## config.mk

```make
export PLATFORM = ihp-sg13g2
export DESIGN_NAME = uart_tx_flat
export DESIGN_NICKNAME = d
export VERILOG_FILES = /design/src/rtl/uart_tx_if.sv /design/src/rtl/uart_tx.sv /design/src/flat_wrapper.sv
export SDC_FILE = /design/constraint.sdc
export NUM_CORES = 1
export LEC_CHECK = 0
export BUFFER_PORTS_ARGS = -buffer_cell sg13g2_buf_2
export CORE_MARGIN = 18
export CORE_UTILIZATION = 40
export CTS_CLUSTER_DIAMETER = 60
export DETAILED_ROUTE_END_ITERATION = 6
export PLACE_DENSITY = 0.57
export SLEW_MARGIN = 10
export SYNTH_ARGS = -nofsm -noshare
export SYNTH_HDL_FRONTEND = slang
export SYNTH_SLANG_ARGS = --single-unit
export TNS_END_PERCENT = 10
```

## constraint.sdc

```tcl
create_clock -name in_clk -period 3.3 [get_ports in_clk]
set_clock_uncertainty 0.1 [all_clocks]
set_input_delay 0.165 -clock in_clk [delete_from_list [all_inputs] [get_ports in_clk]]
set_output_delay 0.165 -clock in_clk [all_outputs]
set_load 0.01 [all_outputs]
```

## src/rtl/uart_tx_if.sv

```systemverilog
// Byte-send handshake and serial line of the UART transmitter.
// The master side requests frames; the slave side (uart_tx) drives the line and status.
interface uart_tx_if;
  logic [7:0] in_data;
  logic       in_send_en;
  logic       out_tx;
  logic       out_bs;
  logic       out_rd;

  modport master (
    output in_data,
    output in_send_en,
    input  out_tx,
    input  out_bs,
    input  out_rd
  );

  modport slave (
    input  in_data,
    input  in_send_en,
    output out_tx,
    output out_bs,
    output out_rd
  );
endinterface

```

## src/rtl/uart_tx.sv

```systemverilog
// UART transmitter: LSB-first 8N1/8N2 framing with registered line and status outputs.
// Optional even-parity bit between data and stop bits is enabled by defining UART_TX_PARITY_EN.
module uart_tx #(
  parameter int CLK_FREQ_HZ = 27000000,
  parameter int BAUD_RATE   = 115200,
  parameter int STOP_BITS   = 1
) (
  input  logic     in_clk,
  input  logic     in_rst,
  uart_tx_if.slave bus
);

  localparam int CPB   = CLK_FREQ_HZ / BAUD_RATE;
  localparam int CNT_W = (CPB > 2) ? $clog2(CPB) : 1;

  localparam logic [CNT_W-1:0] CNT_LAST  = CNT_W'(CPB - 1);
  localparam logic [2:0]       STOP_LAST = 3'(STOP_BITS - 1);

  if (CPB < 2 || (STOP_BITS != 1 && STOP_BITS != 2)) begin : g_param_check
    $error("uart_tx: CLK_FREQ_HZ/BAUD_RATE must be >= 2 and STOP_BITS must be 1 or 2");
  end

  typedef enum logic [2:0] {
    IDLE,
    START,
    DATA,
`ifdef UART_TX_PARITY_EN
    PARITY,
`endif
    STOP
  } state_t;

  state_t           state;
  logic [CNT_W-1:0] baud_cnt;
  logic [2:0]       bit_idx;
  logic [7:0]       shift_reg;
`ifdef UART_TX_PARITY_EN
  logic             parity_bit;
`endif

  logic bit_end;
  assign bit_end = (baud_cnt == CNT_LAST);

  // NOTE: every register here uses <= so all updates in a cycle see the pre-edge values.
  always_ff @(posedge in_clk) begin
    if (in_rst) begin
      state       <= IDLE;
      baud_cnt    <= '0;
      bit_idx     <= '0;
      shift_reg   <= '0;
`ifdef UART_TX_PARITY_EN
      parity_bit  <= 1'b0;
`endif
      bus.out_tx  <= 1'b1;
      bus.out_bs  <= 1'b0;
      bus.out_rd  <= 1'b0;
    end else begin
      bus.out_rd <= 1'b0;
      if (state == IDLE) begin
        if (bus.in_send_en) begin
          shift_reg  <= bus.in_data;
`ifdef UART_TX_PARITY_EN
          parity_bit <= ^bus.in_data;
`endif
          baud_cnt   <= '0;
          bit_idx    <= '0;
          state      <= START;
          bus.out_tx <= 1'b0;
          bus.out_bs <= 1'b1;
        end
      end else if (!bit_end) begin
        baud_cnt <= baud_cnt + CNT_W'(1);
      end else begin
        // Bit boundary: the line value for the next bit period is loaded here.
        baud_cnt <= '0;
        unique case (state)
          START: begin
            state      <= DATA;
            bus.out_tx <= shift_reg[0];
            shift_reg  <= {1'b0, shift_reg[7:1]};
          end
          DATA: begin
            if (bit_idx == 3'd7) begin
              bit_idx    <= '0;
`ifdef UART_TX_PARITY_EN
              state      <= PARITY;
              bus.out_tx <= parity_bit;
`else
              state      <= STOP;
              bus.out_tx <= 1'b1;
`endif
            end else begin
              bit_idx    <= bit_idx + 3'd1;
              bus.out_tx <= shift_reg[0];
              shift_reg  <= {1'b0, shift_reg[7:1]};
            end
          end
`ifdef UART_TX_PARITY_EN
          PARITY: begin
            state      <= STOP;
            bus.out_tx <= 1'b1;
          end
`endif
          STOP: begin
            // bit_idx is reused to count stop bits.
            if (bit_idx == STOP_LAST) begin
              bit_idx    <= '0;
              state      <= IDLE;
              bus.out_bs <= 1'b0;
              bus.out_rd <= 1'b1;
            end else begin
              bit_idx <= bit_idx + 3'd1;
            end
          end
          default: begin
            state      <= IDLE;
            bus.out_tx <= 1'b1;
            bus.out_bs <= 1'b0;
          end
        endcase
      end
    end
  end

endmodule
```

## src/flat_wrapper.sv

```systemverilog
// flat-port wrapper written by rule: the top's interface ports become plain ports
module uart_tx_flat 
#(
  parameter int CLK_FREQ_HZ = 27000000,
  parameter int BAUD_RATE   = 115200,
  parameter int STOP_BITS   = 1
)
  (in_clk, in_rst, bus_in_data, bus_in_send_en, bus_out_tx, bus_out_bs, bus_out_rd);
  uart_tx_if bus_i ();
  input  logic in_clk;
  input  logic in_rst;
  input wire logic [$bits(bus_i.in_data)-1:0] bus_in_data;
  input wire logic [$bits(bus_i.in_send_en)-1:0] bus_in_send_en;
  output wire logic [$bits(bus_i.out_tx)-1:0] bus_out_tx;
  output wire logic [$bits(bus_i.out_bs)-1:0] bus_out_bs;
  output wire logic [$bits(bus_i.out_rd)-1:0] bus_out_rd;
  assign bus_i.in_data = bus_in_data;
  assign bus_i.in_send_en = bus_in_send_en;
  assign bus_out_tx = bus_i.out_tx;
  assign bus_out_bs = bus_i.out_bs;
  assign bus_out_rd = bus_i.out_rd;
  uart_tx #(.CLK_FREQ_HZ(CLK_FREQ_HZ), .BAUD_RATE(BAUD_RATE), .STOP_BITS(STOP_BITS)) u_core (.in_clk(in_clk), .in_rst(in_rst), .bus(bus_i));
endmodule
```

==> results_tabular.tex, run 1 <==
\begin{tabular}{lr}
\hline
Metric & Value \\
\hline
\multicolumn{2}{l}{\textbf{Run status}} \\
Result of the run & complete, no violations \\
\multicolumn{2}{l}{\textbf{Floorplan}} \\
Initial cell density of the core & 40.8\% \\
Standard cell core area & 0.00636 mm2 \\
Die width & 117 um \\
Placement row count & 21 \\
I/O pin cnt & 14 \\
Die Y-Extent & 117 um \\
Well-Tap Cells & 0 \\
Floorplan die area & 0.0136 mm2 \\
\multicolumn{2}{l}{\textbf{Final layout}} \\
FILL cells & 398 \\
Synth-to-layout area growth & 12.5\% \\
Finished Cell Area & 0.00292 mm2 \\
Diode count & 0 \\
Final core utilization & 45.9\% \\
Fraction of final layout cells with drive strength greater than 1 & 11.0\% \\
Net count of the finished layout & 222 \\
\multicolumn{2}{l}{\textbf{Clock tree}} \\
Buffer levels on the longest clock path & 2 \\
Number of buffers inserted by post-CTS setup repair & 0 \\
Count of hold buffers inserted by post-cts repair & 0 \\
Root Buffer Master & sg13g2\_buf\_4 \\
Inserted Clock Buffers & 5 \\
Clock slew at the register clock pins of the worst setup and hold paths & 0.05 ns \\
CTS resizes & 0 \\
Clock insertion delay at the later pin of the skew report & 0.19 ns \\
CTS tree & done \\
Clk sink count & 24 \\
Total number of H-tree levels & 2 \\
\multicolumn{2}{l}{\textbf{Critical path}} \\
Critical path data required time & 3.28 ns \\
Maximum net fanout on the critical path & 7 \\
FF-to-FF Start & u\_core.baud\_cnt[0] \\
Crit path capture type & register \\
Data arrival at the endpoint of the critical path & 1.46 ns \\
Category of the critical setup timing path & register to register \\
Setup crit start kind & register \\
CP startpoint & u\_core.baud\_cnt[0] \\
\multicolumn{2}{l}{\textbf{Yosys}} \\
Area share of the largest cell type after synthesis & 45.3\% \\
Dominant combinational cell family by area after synthesis & simple AND/OR/NAND/NOR gates \\
Share of the synthesized area in compound gates (AO/OA/AOI/OAI) & 11.7\% \\
Library cell with the largest summed area after synthesis & sg13g2\_dfrbpq\_1 \\
Number of storage elements in the synthesis netlist & 24 \\
Flip-flop cell with the highest count after synthesis & sg13g2\_dfrbpq\_1 \\
Top cells by count, synth & sg13g2\_dfrbpq\_1 (24), sg13g2\_nand2\_1 (23), sg13g2\_a21oi\_1 (17), sg13g2\_nor2b\_1 (11), sg13g2\_mux2\_1 (10) \\
Mux cell area share after synthesis & 6.99\% \\
Post-synthesis average cell area & 15.4 um2 \\
Simple logic cell fraction of the synthesized area & 29.5\% \\
Synth Cell Area & 0.00260 mm2 \\
Sequential share of the synthesized area & 45.3\% \\
Count of unique library cells instantiated by Yosys & 31 \\
Leading cell type by number of instances after synthesis & sg13g2\_dfrbpq\_1 \\
Area contributors post-synth & sg13g2\_dfrbpq\_1 (45\%), sg13g2\_mux2\_1 (7.0\%), sg13g2\_nand2\_1 (6.4\%), sg13g2\_a21oi\_1 (5.9\%), sg13g2\_nor2b\_1 (3.8\%) \\
Post-synthesis cell count & 169 \\
Area share of xor/xnor cells in the synthesized design & 0.559\% \\
Yosys warning count & 1 \\
\multicolumn{2}{l}{\textbf{Place}} \\
Number of I/O port buffers & 13 \\
Post-DP HPWL & 3310 um \\
Area of placed instances & 0.00285 mm2 \\
Final estimated routing congestion in global placement & 0.456 \\
Placement-stage worst setup slack & 1.85 ns \\
\multicolumn{2}{l}{\textbf{Routing}} \\
Number of vias in the routed layout & 1194 \\
First-pass detailed-route iteration total & 4 \\
Aggregate routed wire length & 4150 um \\
Vias per cell & 5.71 \\
Metal3 Routed Length & 1760 um \\
Drt initial violations & 61 \\
Wire length the detailed router placed on Metal2 & 2340 um \\
Top layer in use & Metal4 \\
Final antenna-violating net count & 0 \\
Detail-routed net length per standard cell & 19.9 um \\
\# DRC & 0 \\
Detailed-routed wire length on Metal4 & 58 um \\
\multicolumn{2}{l}{\textbf{Timing}} \\
Worst setup margin & 1.82 ns \\
Setup repair after global routing missed its margin & no \\
Tmin final & 1.48 ns \\
Post-route setup TNS & 0 ns \\
Setup violation total in the final timing report & 0 \\
Max Clock Freq & 677 MHz \\
Actual transition at the worst max-transition pin & 0.348 ns \\
Max-slew violation total from the final report & 0 \\
Worst slew margin relative to its limit & 86.1\% \\
Fraction of the cycle the final worst path needs & 44.7\% \\
Number of hold violations in the final report & 0 \\
Pins over their fanout limit & 0 \\
\multicolumn{2}{l}{\textbf{GRT}} \\
Total congestion overflow & 0 \\
Initial antenna violation count & 0 \\
Overall track demand over capacity in global routing & 4.58\% \\
Largest net degree at the start of global routing & 9 \\
First-pass GRT wire length & 6990 um \\
Number of global-route vias before repair & 1218 \\
\multicolumn{2}{l}{\textbf{Pwr}} \\
Power per unit of standard cell area & 197 mW/mm2 \\
Total leakage power & 222 nW \\
Worst voltage drop across the vdd grid & 0.00105 V \\
\multicolumn{2}{l}{\textbf{Hold path}} \\
Startpoint of the worst hold path & in\_rst \\
Path class of the lowest-slack min-delay path & primary input to register \\
\multicolumn{2}{l}{\textbf{Job}} \\
Total of max-cap violations & 0 \\
\hline
\end{tabular}
-- power by group --
part | switching [W] | total [W] | internal [W]
clock network | 0.0000617 | 0.000118 | 0.0000559
registers | 0.00000446 | 0.000408 | 0.000404
logic | 0.0000274 | 0.0000489 | 0.0000215
total | 0.0000936 | 0.000575 | 0.000481
-- layout make-up --
class,count,area (um2),share of cell area [%]
clock buffer,5,72.6,2.48
multi-input combinational,125,1270,43.4
sequential,24,1180,40.2
timing repair buffer,22,183,6.27
inverter,9,49.0,1.68
tie,24,174,5.96
-- per-layer routing --
layer / vias up / global-route usage (%)
Metal2: 516 / 12.0
Metal3: 15 / 6.99
Metal5: - / 0
Metal4: 0 / 0
Metal1: 663 / -
-- final timing paths --
check                       end  slack [ns]  depth (start not counted)
max           u_core.bit_idx[2]        1.82                          5
min reg2reg   u_core.bus.out_bs        0.21                          2
max reg2reg   u_core.bit_idx[2]        1.82                          5
min          u_core.baud_cnt[4]        0.04                          2
-- layout by cell type (no fill, tap or decap), drive strengths merged --
cell type   n
nor4        1
and2        3
nor3        8
a221oi      5
a22oi       1
nand3       9
dfrbpq     24
xnor2       1
nand2b      1
a21oi      17
nor2b      14
a21o        1
o21ai       6
buf        27
or3         1
tiehi      24
and3        2
mux2       10
nand4       6
nor2       10
and4        2
nand3b      2
or2         2
nand2      23
inv         9
-- through the flow --
stage / std cells / hold slack, ns / total power, W
2_1_floorplan: 192 / 0.197 / 0.000450
3_3_place_gp: 204 / 0.184 / 0.000462
3_5_place_dp: 204 / 0.199 / 0.000463
4_1_cts: 209 / 0.0362 / 0.000582
5_1_grt: 209 / 0.0422 / 0.000598
6_report: 209 / 0.0404 / 0.000575
-- cell families (layout without fill, tap and decap cells) --
kind of cell,count (synthesis),after routing
muxes,10,10
and+or+nand+nor,84,84
DFF,24,24
other,1,24
AOI/OAI and AO/OA,30,30
xor gates and xnor gates,1,1
buffers and inverters,19,36
-- worst max-delay path, stage by stage (launching register included) --
cell and delay, ns:
sg13g2_dfrbpq_1 0.24, sg13g2_nor2b_2 0.15, sg13g2_nand4_1 0.31, sg13g2_buf_1 0.21, sg13g2_nor4_1 0.16, sg13g2_mux2_1 0.20
No activity file was read; power rests on OpenSTA's default activity.
==> run 2, diff against run 1 <==
==> constraint.sdc (replaced) <==
create_clock -name in_clk -period 1.5 [get_ports in_clk]
set_clock_uncertainty 0.1 [all_clocks]
set_input_delay 0.075 -clock in_clk [delete_from_list [all_inputs] [get_ports in_clk]]
set_output_delay 0.075 -clock in_clk [all_outputs]
set_load 0.01 [all_outputs]
==> run 2 against run 1 <==
Against the previous run: total power up 120%; highest routed layer unchanged; largest cell class unchanged; critical path depth decreased by 1; critical path type unchanged; die area did not move; register-to-register slack got worse by 1.7 ns; worst setup slack got worse by 1.7 ns; worst hold slack improved by 0.0057 ns; count of clock-buffer cells in the layout stayed put; first-iteration DRC count fell by 16%; utilization is 0.34 points higher; global-route usage is essentially flat; routed wire length decreased by 0.60%.
==> results_tabular.tex, run 2 (synthesis results as in run 1) <==
\begin{tabular}{lr}
\hline
Metric & Value \\
\hline
\multicolumn{2}{l}{\textbf{Critical path}} \\
Setup crit start kind & register \\
Worst reg2reg path endpoint & u\_core.shift\_reg[1] \\
FF-to-FF Start & u\_core.baud\_cnt[0] \\
R2R depth & 4 \\
Worst-path cell chain & nor2b\_2, nand4\_1, a21o\_1, mux2\_1 \\
Slowest stage cell on the critical path & sg13g2\_a21o\_1 \\
Worst R2R Setup Slack & 0.16 ns \\
Maximum net fanout on the critical path & 8 \\
Category of the critical setup timing path & register to register \\
Delay of the slowest cell on the worst path & 0.30 ns \\
Delay-heaviest family, CP & simple AND/OR/NAND/NOR gates \\
Critical path data required time & 1.47 ns \\
Buffers \& Inverters on Critical Path & 0 \\
Data arrival at the endpoint of the critical path & 1.31 ns \\
Crit path capture type & register \\
\multicolumn{2}{l}{\textbf{Clock tree}} \\
CTS tree & done \\
Clk sink count & 24 \\
Total number of H-tree levels & 2 \\
CTS resizes & 0 \\
Clock slew at the register clock pins of the worst setup and hold paths & 0.04 ns \\
Number of buffers inserted by post-CTS setup repair & 0 \\
Buffer levels on the longest clock path & 2 \\
Root Buffer Master & sg13g2\_buf\_4 \\
Inserted Clock Buffers & 5 \\
Count of hold buffers inserted by post-cts repair & 0 \\
Clock insertion delay at the later pin of the skew report & 0.19 ns \\
\multicolumn{2}{l}{\textbf{Hold path}} \\
Cells on Worst Hold Path & 3 \\
Hold path endpoint & u\_core.shift\_reg[7] \\
Path class of the lowest-slack min-delay path & primary input to register \\
Startpoint of the worst hold path & bus\_in\_data[7] \\
\multicolumn{2}{l}{\textbf{Timing}} \\
Max-slew violation total from the final report & 0 \\
Worst setup margin & 0.165 ns \\
Pins over their fanout limit & 0 \\
Fraction of the cycle the final worst path needs & 89.0\% \\
Tmin final & 1.34 ns \\
Worst slew margin relative to its limit & 88.8\% \\
Number of hold violations in the final report & 0 \\
Max Clock Freq & 749 MHz \\
Post-route setup TNS & 0 ns \\
Setup violation total in the final timing report & 0 \\
Actual transition at the worst max-transition pin & 0.281 ns \\
Setup repair after global routing missed its margin & no \\
\multicolumn{2}{l}{\textbf{GRT}} \\
Initial antenna violation count & 0 \\
Total congestion overflow & 0 \\
First-pass GRT wire length & 7040 um \\
Overall track demand over capacity in global routing & 4.55\% \\
Number of global-route vias before repair & 1213 \\
Largest net degree at the start of global routing & 9 \\
\multicolumn{2}{l}{\textbf{Floorplan}} \\
Standard cell core area & 0.00636 mm2 \\
Die width & 117 um \\
Die Y-Extent & 117 um \\
Floorplan die area & 0.0136 mm2 \\
Placement row count & 21 \\
I/O pin cnt & 14 \\
Initial cell density of the core & 40.8\% \\
Well-Tap Cells & 0 \\
\multicolumn{2}{l}{\textbf{Pwr}} \\
Power per unit of standard cell area & 428 mW/mm2 \\
Total leakage power & 220 nW \\
Worst voltage drop across the vdd grid & 0.00447 V \\
Total power & 0.00126 W \\
\multicolumn{2}{l}{\textbf{Final layout}} \\
Net count of the finished layout & 225 \\
Diode count & 0 \\
Leading cell types in the layout, fill and taps excluded & sg13g2\_dfrbpq\_1 (24), sg13g2\_tiehi (24), sg13g2\_nand2\_1 (23) \\
Fraction of final layout cells with drive strength greater than 1 & 10.8\% \\
Multi-input combinational cell area & 0.00127 mm2 \\
Synth-to-layout area growth & 13.3\% \\
Reg area & 0.00118 mm2 \\
FILL cells & 397 \\
\multicolumn{2}{l}{\textbf{Run status}} \\
Result of the run & complete, no violations \\
\multicolumn{2}{l}{\textbf{Place}} \\
Placement-stage worst setup slack & 0.165 ns \\
Final estimated routing congestion in global placement & 0.469 \\
Number of I/O port buffers & 13 \\
Post-DP HPWL & 3320 um \\
\multicolumn{2}{l}{\textbf{Routing}} \\
Vias per cell & 5.59 \\
Metal3 Routed Length & 1840 um \\
\# DRC & 0 \\
Final antenna-violating net count & 0 \\
Top layer in use & Metal4 \\
First-pass detailed-route iteration total & 4 \\
Number of vias in the routed layout & 1186 \\
Aggregate routed wire length & 4120 um \\
Wire length the detailed router placed on Metal2 & 2200 um \\
Drt initial violations & 51 \\
Detailed-routed wire length on Metal4 & 84 um \\
Detail-routed net length per standard cell & 19.5 um \\
\multicolumn{2}{l}{\textbf{Job}} \\
Total of max-cap violations & 0 \\
\hline
\end{tabular}
==> run 2: cell types whose count changed in the layout (fill, tap and decap cells not counted), sizes merged <==
cell  before  now
buf       27   30
==> run 2: worst min-delay path: stages <==
cell and delay (ns):
sg13g2_buf_2 0.06, sg13g2_and3_1 0.07, sg13g2_mux2_1 0.10
==> run 2: worst max-delay path by stage <==
stage	start	end	slack, ns	depth (start not counted)
final	u_core.baud_cnt[0]	u_core.shift_reg[1]	0.16	4
after global placement	u_core.baud_cnt[0]	u_core.shift_reg[6]	0.20	4
after floorplan	u_core.baud_cnt[0]	u_core.shift_reg[0]	0.41	5
after global routing	u_core.baud_cnt[0]	u_core.shift_reg[3]	0.02	4
after detailed placement	u_core.baud_cnt[0]	u_core.shift_reg[1]	0.16	4
after CTS	u_core.baud_cnt[0]	u_core.shift_reg[1]	0.15	4
==> run 2: layout make-up <==
cell class | instances | share of cell area (%)
Sequential cell | 24 | 40.0
Timing Repair Buffer | 25 | 6.97
Inverter | 9 | 1.66
Multi-Input combinational cell | 125 | 43.0
Tie cell | 24 | 5.92
Clock buffer | 5 | 2.47
==> run 2: power by group <==
part	internal, W	switching (W)
logic	0.0000476	0.0000600
clock network	0.000123	0.000130
registers	0.000889	0.0000100
total	0.00106	0.000200
==> run 2: layer usage <==
metal   vias to the layer above  GRT usage, %
Metal2                      497          11.7
Metal5                        -             0
Metal4                        0             0
Metal1                      667             -
Metal3                       22          7.12
==> run 2: through the flow <==
stage               std cells  cell area [um2]  util (%)  hold WS, ns
finish                    212             2940      46.3       0.0462
global route              212             2940      46.3       0.0303
CTS                       212             2940      46.3       0.0407
detailed placement        207             2870      45.1        0.204
global placement          207             2870      45.1        0.190
floorplan                 192             2760         -        0.114
